==> src/rtl/icache.sv <==
// Direct-mapped instruction cache: 16 frames of one 32-bit word each.
// Ports: CLK/nRST; datapath side imemREN, imemaddr -> ihit, imemload;
// memory side iREN, iaddr <- iwait, iload; hit_count/miss_count stats.
module icache (
    input  logic        CLK,
    input  logic        nRST,
    input  logic        imemREN,
    input  logic [31:0] imemaddr,
    output logic        ihit,
    output logic [31:0] imemload,
    output logic        iREN,
    output logic [31:0] iaddr,
    input  logic        iwait,
    input  logic [31:0] iload,
    output logic [31:0] hit_count,
    output logic [31:0] miss_count
);

    typedef enum logic {
        IDLE,
        MISS
    } state_t;

    state_t      state;
    logic [15:0] valid;
    logic [25:0] tags [16];
    logic [31:0] data [16];

    logic [3:0]  idx;
    logic [3:0]  fidx;
    logic        tag_eq;
    logic        fill;
    logic        unused_bits;

    assign idx         = imemaddr[5:2];
    assign fidx        = iaddr[5:2];
    assign tag_eq      = (tags[idx] == imemaddr[31:6]);
    assign fill        = (state == MISS) && !iwait;
    assign unused_bits = ^{imemaddr[1:0], iaddr[1:0]};

    always_comb begin
        ihit     = 1'b0;
        imemload = 32'h0;
        if (state == IDLE && imemREN && valid[idx] && tag_eq) begin
            ihit     = 1'b1;
            imemload = data[idx];
        end
    end

    // iaddr doubles as the miss-address register; it is only non-zero
    // while a fill is outstanding, so it is cleared on completion.
    always_ff @(posedge CLK or negedge nRST) begin
        if (!nRST) begin
            state      <= IDLE;
            valid      <= '0;
            iREN       <= 1'b0;
            iaddr      <= 32'h0;
            hit_count  <= 32'h0;
            miss_count <= 32'h0;
        end else begin
            if (ihit && hit_count != 32'hFFFF_FFFF)
                hit_count <= hit_count + 32'd1;
            unique case (state)
                IDLE: begin
                    if (imemREN && !ihit) begin
                        state <= MISS;
                        iREN  <= 1'b1;
                        iaddr <= {imemaddr[31:2], 2'b00};
                    end
                end
                MISS: begin
                    // The fill always completes for the latched address,
                    // even if the pipeline has moved on meanwhile.
                    if (fill) begin
                        state       <= IDLE;
                        iREN        <= 1'b0;
                        iaddr       <= 32'h0;
                        valid[fidx] <= 1'b1;
                        if (miss_count != 32'hFFFF_FFFF)
                            miss_count <= miss_count + 32'd1;
                    end
                end
                default: state <= IDLE;
            endcase
        end
    end

    // Tag/data need no reset: lookups are qualified by valid. The fill
    // cannot fire during reset because state is held at IDLE.
    always_ff @(posedge CLK) begin
        if (fill) begin
            tags[fidx] <= iaddr[31:6];
            data[fidx] <= iload;
        end
    end

endmodule

==> config.mk <==
export PLATFORM = asap7
export DESIGN_NAME = icache
export DESIGN_NICKNAME = d
export VERILOG_FILES = /design/src/rtl/icache.sv
export SDC_FILE = /design/constraint.sdc
export NUM_CORES = 1
export LEC_CHECK = 0
export ABC_AREA = 1
export BUFFER_PORTS_ARGS = -buffer_cell BUFx3_ASAP7_75t_R
export CELL_PAD_IN_SITES_DETAIL_PLACEMENT = 0
export CELL_PAD_IN_SITES_GLOBAL_PLACEMENT = 1
export CORE_ASPECT_RATIO = 0.75
export CORE_MARGIN = 1
export CORE_UTILIZATION = 32
export CORNER = BC
export CTS_BUF_LIST = BUFx4_ASAP7_75t_R BUFx8_ASAP7_75t_R
export DETAILED_ROUTE_END_ITERATION = 6
export PLACE_DENSITY_LB_ADDON = 0.15
export SKIP_LAST_GASP = 1
export SLEW_MARGIN = 20
export SYNTH_ARGS = -nofsm -noshare
export SYNTH_HDL_FRONTEND = slang
export SYNTH_SLANG_ARGS = --single-unit
==> constraint.sdc <==
# times in ps, capacitances in fF
create_clock -name CLK -period 430 [get_ports CLK]
set_clock_uncertainty 15 [all_clocks]
set_input_delay 107.5 -clock CLK [delete_from_list [all_inputs] [get_ports CLK]]
set_output_delay 107.5 -clock CLK [all_outputs]
set_load 5 [all_outputs]
==> run metrics, run 1 <==
status=finished with violations; failing checks=negative setup slack; clock-pin slew on the worst setup and hold paths=11 ps; Pwr Total=15,000 uW; CTS max path bufs=4; pin count of the biggest net entering global routing=117; Most Frequent Cell on Critical Path=BUFx12f; Mapped Cells=6,126; GRT Total Usage=0.0988; Critical Path Start Type=primary input; Worst Hold Class=primary input to asynchronous set/reset pin; Cell Int Power=10,600 uW; switching portion of total power=0.292; crit path DAT=416 ps; via count=55,000; Detail Route Antenna Nets=0; chip height=44.6 um; reg2reg end=hit_count[26]; Root Driver=BUFx8; detailed-route wire length per cell=3.10 um; DR vias/cell=7.66; Port Buffers=193; DRC=0; Slowest cell on crit path=AND3x4; flop and latch count out of synthesis=1,040; Comb power frac=0.301; Antenna Diode Count=0; CP max FO=16; WS Path Type=primary input to output pin; Initial Util=0.322; # clock sinks=1,040; Worst setup EP type=output pin; Skew-Pair Late Insertion Delay=93 ps; final worst slack=-108 ps; Final Util=0.360; min Tclk post-route=538 ps; f_max=1860 MHz; sw power=4390 uW; TritonCTS clock tree=done; RSZ-0062 raised after global routing=yes; Total Routed Length=22.2 mm; I/O pins=198; Final setup viols=33; layout cell share with drive strength beyond 1=0.271; CP peak stage delay=25 ps; most frequent cells in the layout=NAND2x1 (1,003), AO21x1 (986), DFFHQNx1 (928), OA21x2 (672), BUFx3 (572); pins over their slew limit=0; drt initial violations=856; nets@finish=6,676; total gr overflow=0; HPWL Detailed=14.8 mm; post-synthesis area per instance=0.126 um2; post-route clock period utilization=1.25; max cap viols=0; first-pass GRT wire length=31.5 mm; buffers and inverters on the worst path=9; placed cells=6,910; Synth Warn #=1; Final Wtd Congestion=0.564; PwrDens=17,400 mW/mm2; P&R area growth vs syn=11.7%; Clk network pwr share=0.231; Post-Syn Area=775 um2; post-synth cell types=36; cells on worst reg2reg path=12; vias in the first global route=47,700; Worst Tran Pin Value=214 ps; CP Data Required Time=308 ps; most common cell after layout, fill and taps aside=NAND2x1; delay-heaviest family, CP=buffers and inverters; P_leak=0.525 uW; Hold WS=19.0 ps; H-tree depth=4; Flop pwr share=0.468; Chip Width=58.8 um; CTS Buf Count=138; core area=0.00241 mm2; setup TNS=-3442 ps; worst rel slew slack=0.331; worst reg2reg startpoint=hit_count[0]; Max VDD drop=3570 uV; Hold Vio Cnt, Final=0; cell row count=157; r2r setup slk=74 ps; drt first pass iters=6; crit-path cells=BUFx16f -> BUFx12f -> CKINVDCx16 -> BUFx12f -> BUFx12f -> BUFx6f -> BUFx3 -> AOI21x1 -> AOI21x1 -> NAND2x1 -> AOI21x1 -> OAI21x1 -> NAND2x1 -> AND3x4 -> NAND3x2 -> NOR2x2 -> BUFx12f -> OA21x2 -> BUFx3; register area share after synthesis=0.404; Cell Count, Final, Fillers Out=7,172; die area=0.00262 mm2
[power by group through the flow]
stage	Combinational [uW]	Clock (uW)	Sequential, uW
2_1_floorplan	3990	0	7010
3_3_place_gp	4470	0	7160
3_5_place_dp	4490	0	7140
4_1_cts	4540	3530	7040
5_1_grt	4750	3660	7120
6_report	4520	3480	7030
[routing by layer]
metal	routed length, um	track usage
M2	10700	0.270
M3	9600	0.178
M4	1410	0.0228
M5	438	0.0143
M6	11	0
M7	0	0
[cell families after synthesis]
group	share of synthesized area
compound gates	0.300
other cells	0.000113
flops	0.404
xor+xnor	0.0122
buf+inv	0.0777
simple gates	0.205
[what timing repair did]
| action | CTS | global route |
|---|---|---|
| gates resized for setup | 49 | 6 |
| endpoints found under the hold margin | 10 | 0 |
| pin swaps | 2 | 7 |
| setup endpoints to repair | 33 | 33 |
| cloned | 3 | 0 |
| hold buffers | 2 | 0 |
| setup buffers | 22 | 4 |
[Yosys cell counts, drive strengths merged]
library cell,instances,area [um2]
OR5,7,0.816
AND2,83,7.26
NAND3,48,7.70
BUF,509,41.2
OAI21,270,31.5
AND3,33,2.89
TIEHI,1,0.0437
TIELO,1,0.0437
AOI21,384,44.8
XNOR2,3,0.481
AND4,8,0.816
OA21,672,68.6
NOR3,12,1.92
INV,431,19.0
NAND2,1011,88.5
AO221,3,0.437
AOI211,4,0.700
OA211,3,0.350
DFFHQN,928,271
OR4,3,0.306
XOR2,56,8.98
DFFASRHQN,112,42.5
NOR2,553,48.4
AND5,2,0.233
AO21,986,86.3
OR2,3,0.262
[registers in the layout, indices dropped and copies added (netlist names)]
signal,count
data,512
tags,416
hit_count,32
miss_count,32
iaddr,30
valid,16
iREN,1
state,1
[per-stage QoR]
step	area (um2)	setup slack, ps
final	865	-108
after global routing	865	-124
after CTS	864	-103
after detailed placement	823	-109
after global placement	823	-110
after floorplan	784	-29.9
[final cells by class]
class	instances	area [um2]
repair inverters	1	0.117
flip-flops and latches	1040	313
multi-input cells	4144	402
repair buffers	738	76.0
inverters	431	19.5
well taps	473	13.8
tie cells	114	4.99
clock buffers	218	34.9
clock inverters	13	0.802
fillers	11800	1540
[how the worst max path moves through the flow]
| stage | start | end | cells past startpoint | slack, ps |
|---|---|---|---|---|
| after floorplan | imemaddr[2] | imemload[10] | 17 | -30 |
| after global placement | imemaddr[3] | imemload[28] | 17 | -110 |
| after detailed placement | imemaddr[3] | imemload[27] | 17 | -109 |
| after CTS | imemaddr[2] | imemload[21] | 19 | -103 |
| after global routing | imemaddr[2] | imemload[3] | 19 | -124 |
| final | imemaddr[2] | imemload[2] | 19 | -108 |
[worst register-to-register path, stage by stage, from the launching register on]
cell	delay, ps
DFFASRHQNx1	53
NOR2x1	20
NAND2x1	17
NOR2x1	15
NAND2x1	18
NOR2x1	24
AND2x2	31
AND3x1	24
AND3x1	24
NAND2x1	32
BUFx3	39
NAND3x1	19
NAND2x1	12
No activity file was read; power rests on OpenSTA's default activity.
==> run 2: changes to the inputs <==
--- a/config.mk
+++ b/config.mk
@@ -7,8 +7,6 @@
 export LEC_CHECK = 0
 export ABC_AREA = 1
 export BUFFER_PORTS_ARGS = -buffer_cell BUFx3_ASAP7_75t_R
-export CELL_PAD_IN_SITES_DETAIL_PLACEMENT = 0
-export CELL_PAD_IN_SITES_GLOBAL_PLACEMENT = 1
 export CORE_ASPECT_RATIO = 0.75
 export CORE_MARGIN = 1
 export CORE_UTILIZATION = 32
==> run 2 against run 1 <==
Against the previous run: the flow still finishes with violations (negative setup slack); worst hold slack better by 2.6 ps; clock-buffer cell count is 36 lower; die area stayed put; sequential power hardly changed; sequential cell count stayed put; clock power is 12% lower; critical path depth is 1 higher; via count is 0.34% higher; combinational power hardly changed; cell count is 0.70% lower; global-route usage is 0.20 points lower; total power is 2.8% lower; critical path type unchanged; largest cell class unchanged; highest routed layer unchanged.
==> run metrics, run 2 (synthesis results as in run 1) <==
via count=55,100 (+0.34%); failing checks=negative setup slack; die area=0.00262 mm2 (unchanged); Flop pwr share=0.482 (+0.014); Slowest cell on crit path=AOI21x1; Total Routed Length=21.7 mm (-2.2%); # clock sinks=1,040 (unchanged); clock-pin slew on the worst setup and hold paths=12 ps (about the same); pins over their slew limit=0 (unchanged); Port Buffers=193 (unchanged); Final Wtd Congestion=0.567 (+0.43%); cell row count=157 (unchanged); biggest registers after layout=data (512), tags (416); min Tclk post-route=544 ps (+5.79 ps); worst rel slew slack=0.380 (+0.0491); Worst Hold Class=primary input to asynchronous set/reset pin; Root Driver=BUFx8; drt first pass iters=6 (unchanged); CP Data Required Time=308 ps (about the same); most common cell after layout, fill and taps aside=NAND2x1; core area=0.00241 mm2 (unchanged); cells on worst reg2reg path=12 (unchanged); Final setup viols=33 (unchanged); first-pass GRT wire length=31.2 mm (-1.2%); Most Frequent Cell on Critical Path=NAND2x1; instance count on the critical path=20 (+1); drt initial violations=933 (+9.0%); buffers and inverters on the worst path=8 (-1); most frequent cells in the layout=NAND2x1 (1,000), AO21x1 (986), DFFHQNx1 (928), OA21x2 (672), BUFx3 (569); crit-path cells=BUFx8 -> INVx11 -> BUFx12f -> BUFx12f -> AO21x1 -> NOR2x1 -> INVx1 -> NAND2x1 -> NAND2x1 -> AOI21x1 -> AO21x1 -> NOR2x1 -> NAND2x1 -> NOR2x1 -> NAND2x1 -> NOR2x2 -> BUFx6f -> BUFx6f -> OA21x2 -> BUFx4f; Worst setup EP type=output pin; Cell Int Power=10,300 uW (-3.6%); CP peak stage delay=21 ps (-4 ps); DRC=0 (unchanged); CTS max path bufs=3 (-1); Initial Util=0.322 (unchanged); Skew-Pair Late Insertion Delay=82 ps (-11 ps); Chip Width=58.8 um (unchanged); pin count of the biggest net entering global routing=100 (-15%); status=finished with violations; I/O pins=198 (unchanged); f_max=1840 MHz (-1.1%); RSZ-0062 raised after global routing=yes; final worst slack=-114 ps (-5.79 ps); TritonCTS clock tree=done; r2r setup slk=87 ps (+13 ps); sw power=4360 uW (-0.68%); max cap viols=0 (unchanged); PwrDens=17,100 mW/mm2 (-1.6%); DR vias/cell=7.74 (+1.0%); chip height=44.6 um (unchanged); Max VDD drop=4650 uV (+30%); number of flip-flops under the largest register name=512 (unchanged); vias in the first global route=48,000 (+0.48%); P&R area growth vs syn=10.5%; CTS Buf Count=120 (-13%); switching portion of total power=0.298 (+0.00621); crit path DAT=422 ps (+6 ps); H-tree depth=3 (-1); Pwr Total=14,600 uW (-2.8%); detailed-route wire length per cell=3.05 um (-1.5%); P_leak=0.517 uW (-1.5%); Worst Tran Pin Value=198 ps (-15.7 ps); WS Path Type=primary input to output pin; HPWL Detailed=14.7 mm (-0.67%); Top reg by flops=data; Clk network pwr share=0.210 (-0.021); GRT Total Usage=0.0968 (-0.00199); nets@finish=6,635 (-0.61%); delay-heaviest family, CP=buffers and inverters; total gr overflow=0 (unchanged); CP max FO=10 (-6); Hold Vio Cnt, Final=0 (unchanged); layout cell share with drive strength beyond 1=0.265 (-0.00623); Final Util=0.356 (-0.00412); post-route clock period utilization=1.27 (+0.0135); Critical Path Start Type=primary input; Antenna Diode Count=0 (unchanged); Detail Route Antenna Nets=0 (unchanged); Comb power frac=0.308 (+0.007)
## run 2: final timing paths
path                               from        endpoint
setup / recovery            imemaddr[3]    imemload[28]
hold reg to reg               valid[15]       valid[15]
hold / removal                     nRST  miss_count[17]
max in group asynchronous          nRST   hit_count[30]
min in group CLK              valid[15]       valid[15]
setup reg to reg           hit_count[0]   hit_count[20]
## run 2: worst reg2reg max path: cells and delay by family, from the launching register on
kind,cells,stage delay [ps]
buffers and inverters,1,35
DFF,1,52
and+or+nand+nor,11,226
## run 2: repair_timing
action / in CTS / in global routing
cloned: 1 / 0
endpoints found under the hold margin: 3 / 0
hold buffers: 1 / 0
setup endpoints to repair: 33 / 33
pin swaps: 2 / 16
resized for setup: 12 / 16
setup buffers: 4 / 15
## run 2: power by group through the flow
stage	Clock [uW]	Combinational (uW)	Sequential (uW)
global route	3250	4720	7130
CTS	3110	4500	7050
global placement	0	4460	7170
detailed placement	0	4470	7160
finish	3070	4510	7050
floorplan	0	3990	7010
## run 2: area by class of cell
class | count | area [um2]
inverter | 431 | 19.3
clock buffer | 182 | 28.6
timing repair buffer | 716 | 72.2
tie | 114 | 4.99
tap | 473 | 13.8
multi-input combinational | 4144 | 402
clock inverter | 22 | 1.44
sequential | 1040 | 313
fill | 11700 | 1550
## run 2: layer usage
layer / track usage / up-vias / wire length, um
M1: - / 20800 / -
M2: 0.259 / 31900 / 10200
M3: 0.179 / 2164 / 9640
M4: 0.0218 / 345 / 1400
M5: 0.0139 / 2 / 438
M6: 0 / 0 / 3
M7: 0 / - / 0
## run 2: metrics by stage
| step | setup slack, ps | std cells | hold WS [ps] | instance area [um2] | setup TNS, ps |
|---|---|---|---|---|---|
| final | -114 | 7122 | 21.6 | 855 | -3636 |
| after global routing | -125 | 7122 | 11.8 | 855 | -4002 |
| after CTS | -101 | 7109 | 7.96 | 853 | -3224 |
| after detailed placement | -104 | 6899 | 21.7 | 822 | -5265 |
| after global placement | -104 | 6899 | 22.1 | 822 | -5295 |
| after floorplan | -29.9 | 6238 | 20.5 | 784 | -886 |
==> run 3: changes to the inputs <==
--- a/config.mk
+++ b/config.mk
@@ -14,6 +14,7 @@
 export CTS_BUF_LIST = BUFx4_ASAP7_75t_R BUFx8_ASAP7_75t_R
 export DETAILED_ROUTE_END_ITERATION = 6
 export PLACE_DENSITY_LB_ADDON = 0.15
+export SETUP_SLACK_MARGIN = 50.0
 export SKIP_LAST_GASP = 1
 export SLEW_MARGIN = 20
 export SYNTH_ARGS = -nofsm -noshare
==> run 3 against run 2 <==
Against the previous run: the flow still finishes with violations (negative setup slack); design area increased by 0.90%; sequential share of layout area decreased by 0.33 points; combinational power about the same; largest cell class unchanged; die area unchanged; utilization increased by 0.32 points; clock power increased by 11%; clock-buffer cell count increased by 29; global-route usage increased by 0.12 points; critical path depth decreased by 3; setup slack got worse by 10 ps.
==> run metrics, run 3 (synthesis results as in run 1) <==
Antenna Diode Count=0 (unchanged); Final setup viols=33 (unchanged); switching portion of total power=0.294 (-0.00377); f_max=1800 MHz (-1.9%); DR WL M3=9.65 mm (+0.11%); PwrDens=17,400 mW/mm2 (+1.6%); Most Frequent Cell on Critical Path=NAND2x1; # clock sinks=1,040 (unchanged); Detail Route Antenna Nets=0 (unchanged); RSZ-0062 raised after global routing=yes; biggest registers after layout=data (512), tags (416); worst rel slew slack=0.448 (+0.0681); buffers and inverters on the worst path=7 (-1); crit-path cells=BUFx16f -> BUFx12f -> INVx11 -> BUFx24 -> AOI21x1 -> AOI21x1 -> NAND2x1 -> NAND2x1 -> NAND2x1 -> XNOR2x2 -> AND4x1 -> NAND3x2 -> NOR2x2 -> BUFx6f -> BUFx12f -> OA21x2 -> BUFx6f; Total Routed Length=22.0 mm (+1.5%); drt first pass iters=4 (-2); CTS Buf Count=138 (+15%); status=finished with violations; nets@finish=6,629 (-0.090%); pins over their slew limit=0 (unchanged); Top reg by flops=data; routed length on M2=10.1 mm (-0.81%); CP Data Required Time=308 ps (about the same); core area=0.00241 mm2 (unchanged); chip height=44.6 um (unchanged); WS Path Type=primary input to output pin; Cell Count, Final, Fillers Out=7,127 (+0.070%); pin count of the biggest net entering global routing=139 (+39%); TritonCTS clock tree=done; Skew-Pair Late Insertion Delay=93 ps (+10 ps); Cell Int Power=10,600 uW (+3.1%); worst reg2reg startpoint=hit_count[0]; Port Buffers=193 (unchanged); Fillers=11,500 (-1.1%); CP max FO=19 (+9); cells on worst reg2reg path=12 (unchanged); via count=55,300 (+0.25%); Comb power frac=0.303 (-0.005); failing checks=negative setup slack; M4 wire len=1.74 mm (+24%); post-route clock period utilization=1.29 (+0.0241); Clk network pwr share=0.228 (+0.018); die area=0.00262 mm2 (unchanged); drt initial violations=846 (-9.3%); CTS max path bufs=4 (+1); Slowest cell on crit path=AND4x1; crit path DAT=432 ps (+10 ps); Max VDD drop=3570 uV (-23%); CP startpoint=imemaddr[2]; I/O pins=198 (unchanged); P_leak=0.522 uW (+1.0%); vias in the first global route=48,100 (+0.24%); Final Util=0.359 (+0.00321); instance count on the critical path=17 (-15%); HPWL Detailed=14.2 mm (-3.2%); P&R area growth vs syn=11.4%; worst setup path endpoint=imemload[17]; GRT Total Usage=0.0980 (+0.00118); Hold Vio Cnt, Final=0 (unchanged); r2r setup slk=72 ps (-15 ps); detailed-route wire length per cell=3.09 um (+1.4%); min Tclk post-route=555 ps (+10.3 ps); Critical Path Start Type=primary input; DR vias/cell=7.76 (+0.18%); number of flip-flops under the largest register name=512 (unchanged); Root Driver=BUFx8; H-tree depth=4 (+1); most frequent cells in the layout=NAND2x1 (1,000), AO21x1 (986), DFFHQNx1 (928), OA21x2 (672), NOR2x1 (549); max cap viols=0 (unchanged); Final Wtd Congestion=0.556 (-1.9%); Initial Util=0.322 (unchanged); Flop pwr share=0.469 (-0.013); final worst slack=-125 ps (-10.3 ps); Worst setup EP type=output pin; total gr overflow=0 (unchanged); Worst Tran Pin Value=177 ps (-21.8 ps); cell row count=157 (unchanged); CP peak stage delay=29 ps (+8 ps); delay-heaviest family, CP=buffers and inverters; Worst Hold Class=primary input to asynchronous set/reset pin; placed cells=6,858 (-0.59%); Chip Width=58.8 um (unchanged); reg2reg end=hit_count[29]; sw power=4410 uW (+1.2%); first-pass GRT wire length=31.4 mm (+0.76%); DRC=0 (unchanged); layout cell share with drive strength beyond 1=0.269 (+0.00401); clock-pin slew on the worst setup and hold paths=12 ps (about the same); most common cell after layout, fill and taps aside=NAND2x1
run 3: per-stage QoR:
stage	total power, uW	setup TNS, ps	worst slack [ps]	hold WS, ps	area, um2
global placement	11600	-8451	-140	22.0	819
floorplan	11000	-886	-29.9	20.5	784
detailed placement	11600	-9193	-146	22.1	819
CTS	15000	-3662	-114	2.89	859
global route	15500	-4182	-133	5.61	863
finish	15000	-3901	-125	16.1	863
run 3: worst min-delay path by stage:
stage	depth (start not counted)	end
5_1_grt	1	miss_count[0]
2_1_floorplan	1	valid[15]
6_report	1	miss_count[25]
3_3_place_gp	1	miss_count[31]
3_5_place_dp	1	valid[1]
4_1_cts	1	miss_count[27]
run 3: final cells by class:
type | instances | area [um2] | share of cell area
clock buffer | 211 | 33.6 | 0.0390
clock inverter | 22 | 1.41 | 0.00164
timing repair buffer | 692 | 73.5 | 0.0851
sequential | 1040 | 313 | 0.363
tap | 473 | 13.8 | 0.0160
multi-input combinational | 4144 | 403 | 0.467
tie | 114 | 4.99 | 0.00578
inverter | 431 | 19.3 | 0.0224
run 3: power by group through the flow:
stage	clock, uW	combinational, uW	sequential (uW)
floorplan	0	3990	7010
global placement	0	4470	7160
detailed placement	0	4490	7140
CTS	3470	4530	7030
global route	3600	4750	7110
finish	3420	4530	7030
run 3: what timing repair did:
| action | 4_1_cts | 5_1_grt |
|---|---|---|
| setup endpoints to repair | 107 | 94 |
| setup buffers | 15 | 13 |
| pin swaps | 24 | 14 |
| cloned | 3 | 3 |
| endpoints found under the hold margin | 1 | 0 |
| hold buffers | 1 | 0 |
| resized for setup | 75 | 35 |
run 3: layer usage:
metal,track usage,part of all wire,vias to the layer above
M1,-,-,20800
M2,0.258,0.46,31900
M3,0.180,0.44,2267
M4,0.0278,0.079,350
M5,0.0157,0.023,2
M6,0,0,0
M7,0,0,-
run 3: worst register-to-register path, stage by stage (launching register included):
cell         delay [ps]
DFFASRHQNx1          53
NOR2x1               17
NAND2x1              13
NOR2x1               15
NAND2x1              17
NOR2x1               23
AND2x2               27
AND3x1               33
AND3x1               31
NAND2x1              17
BUFx3                32
AND3x1               36
AOI21x1              16
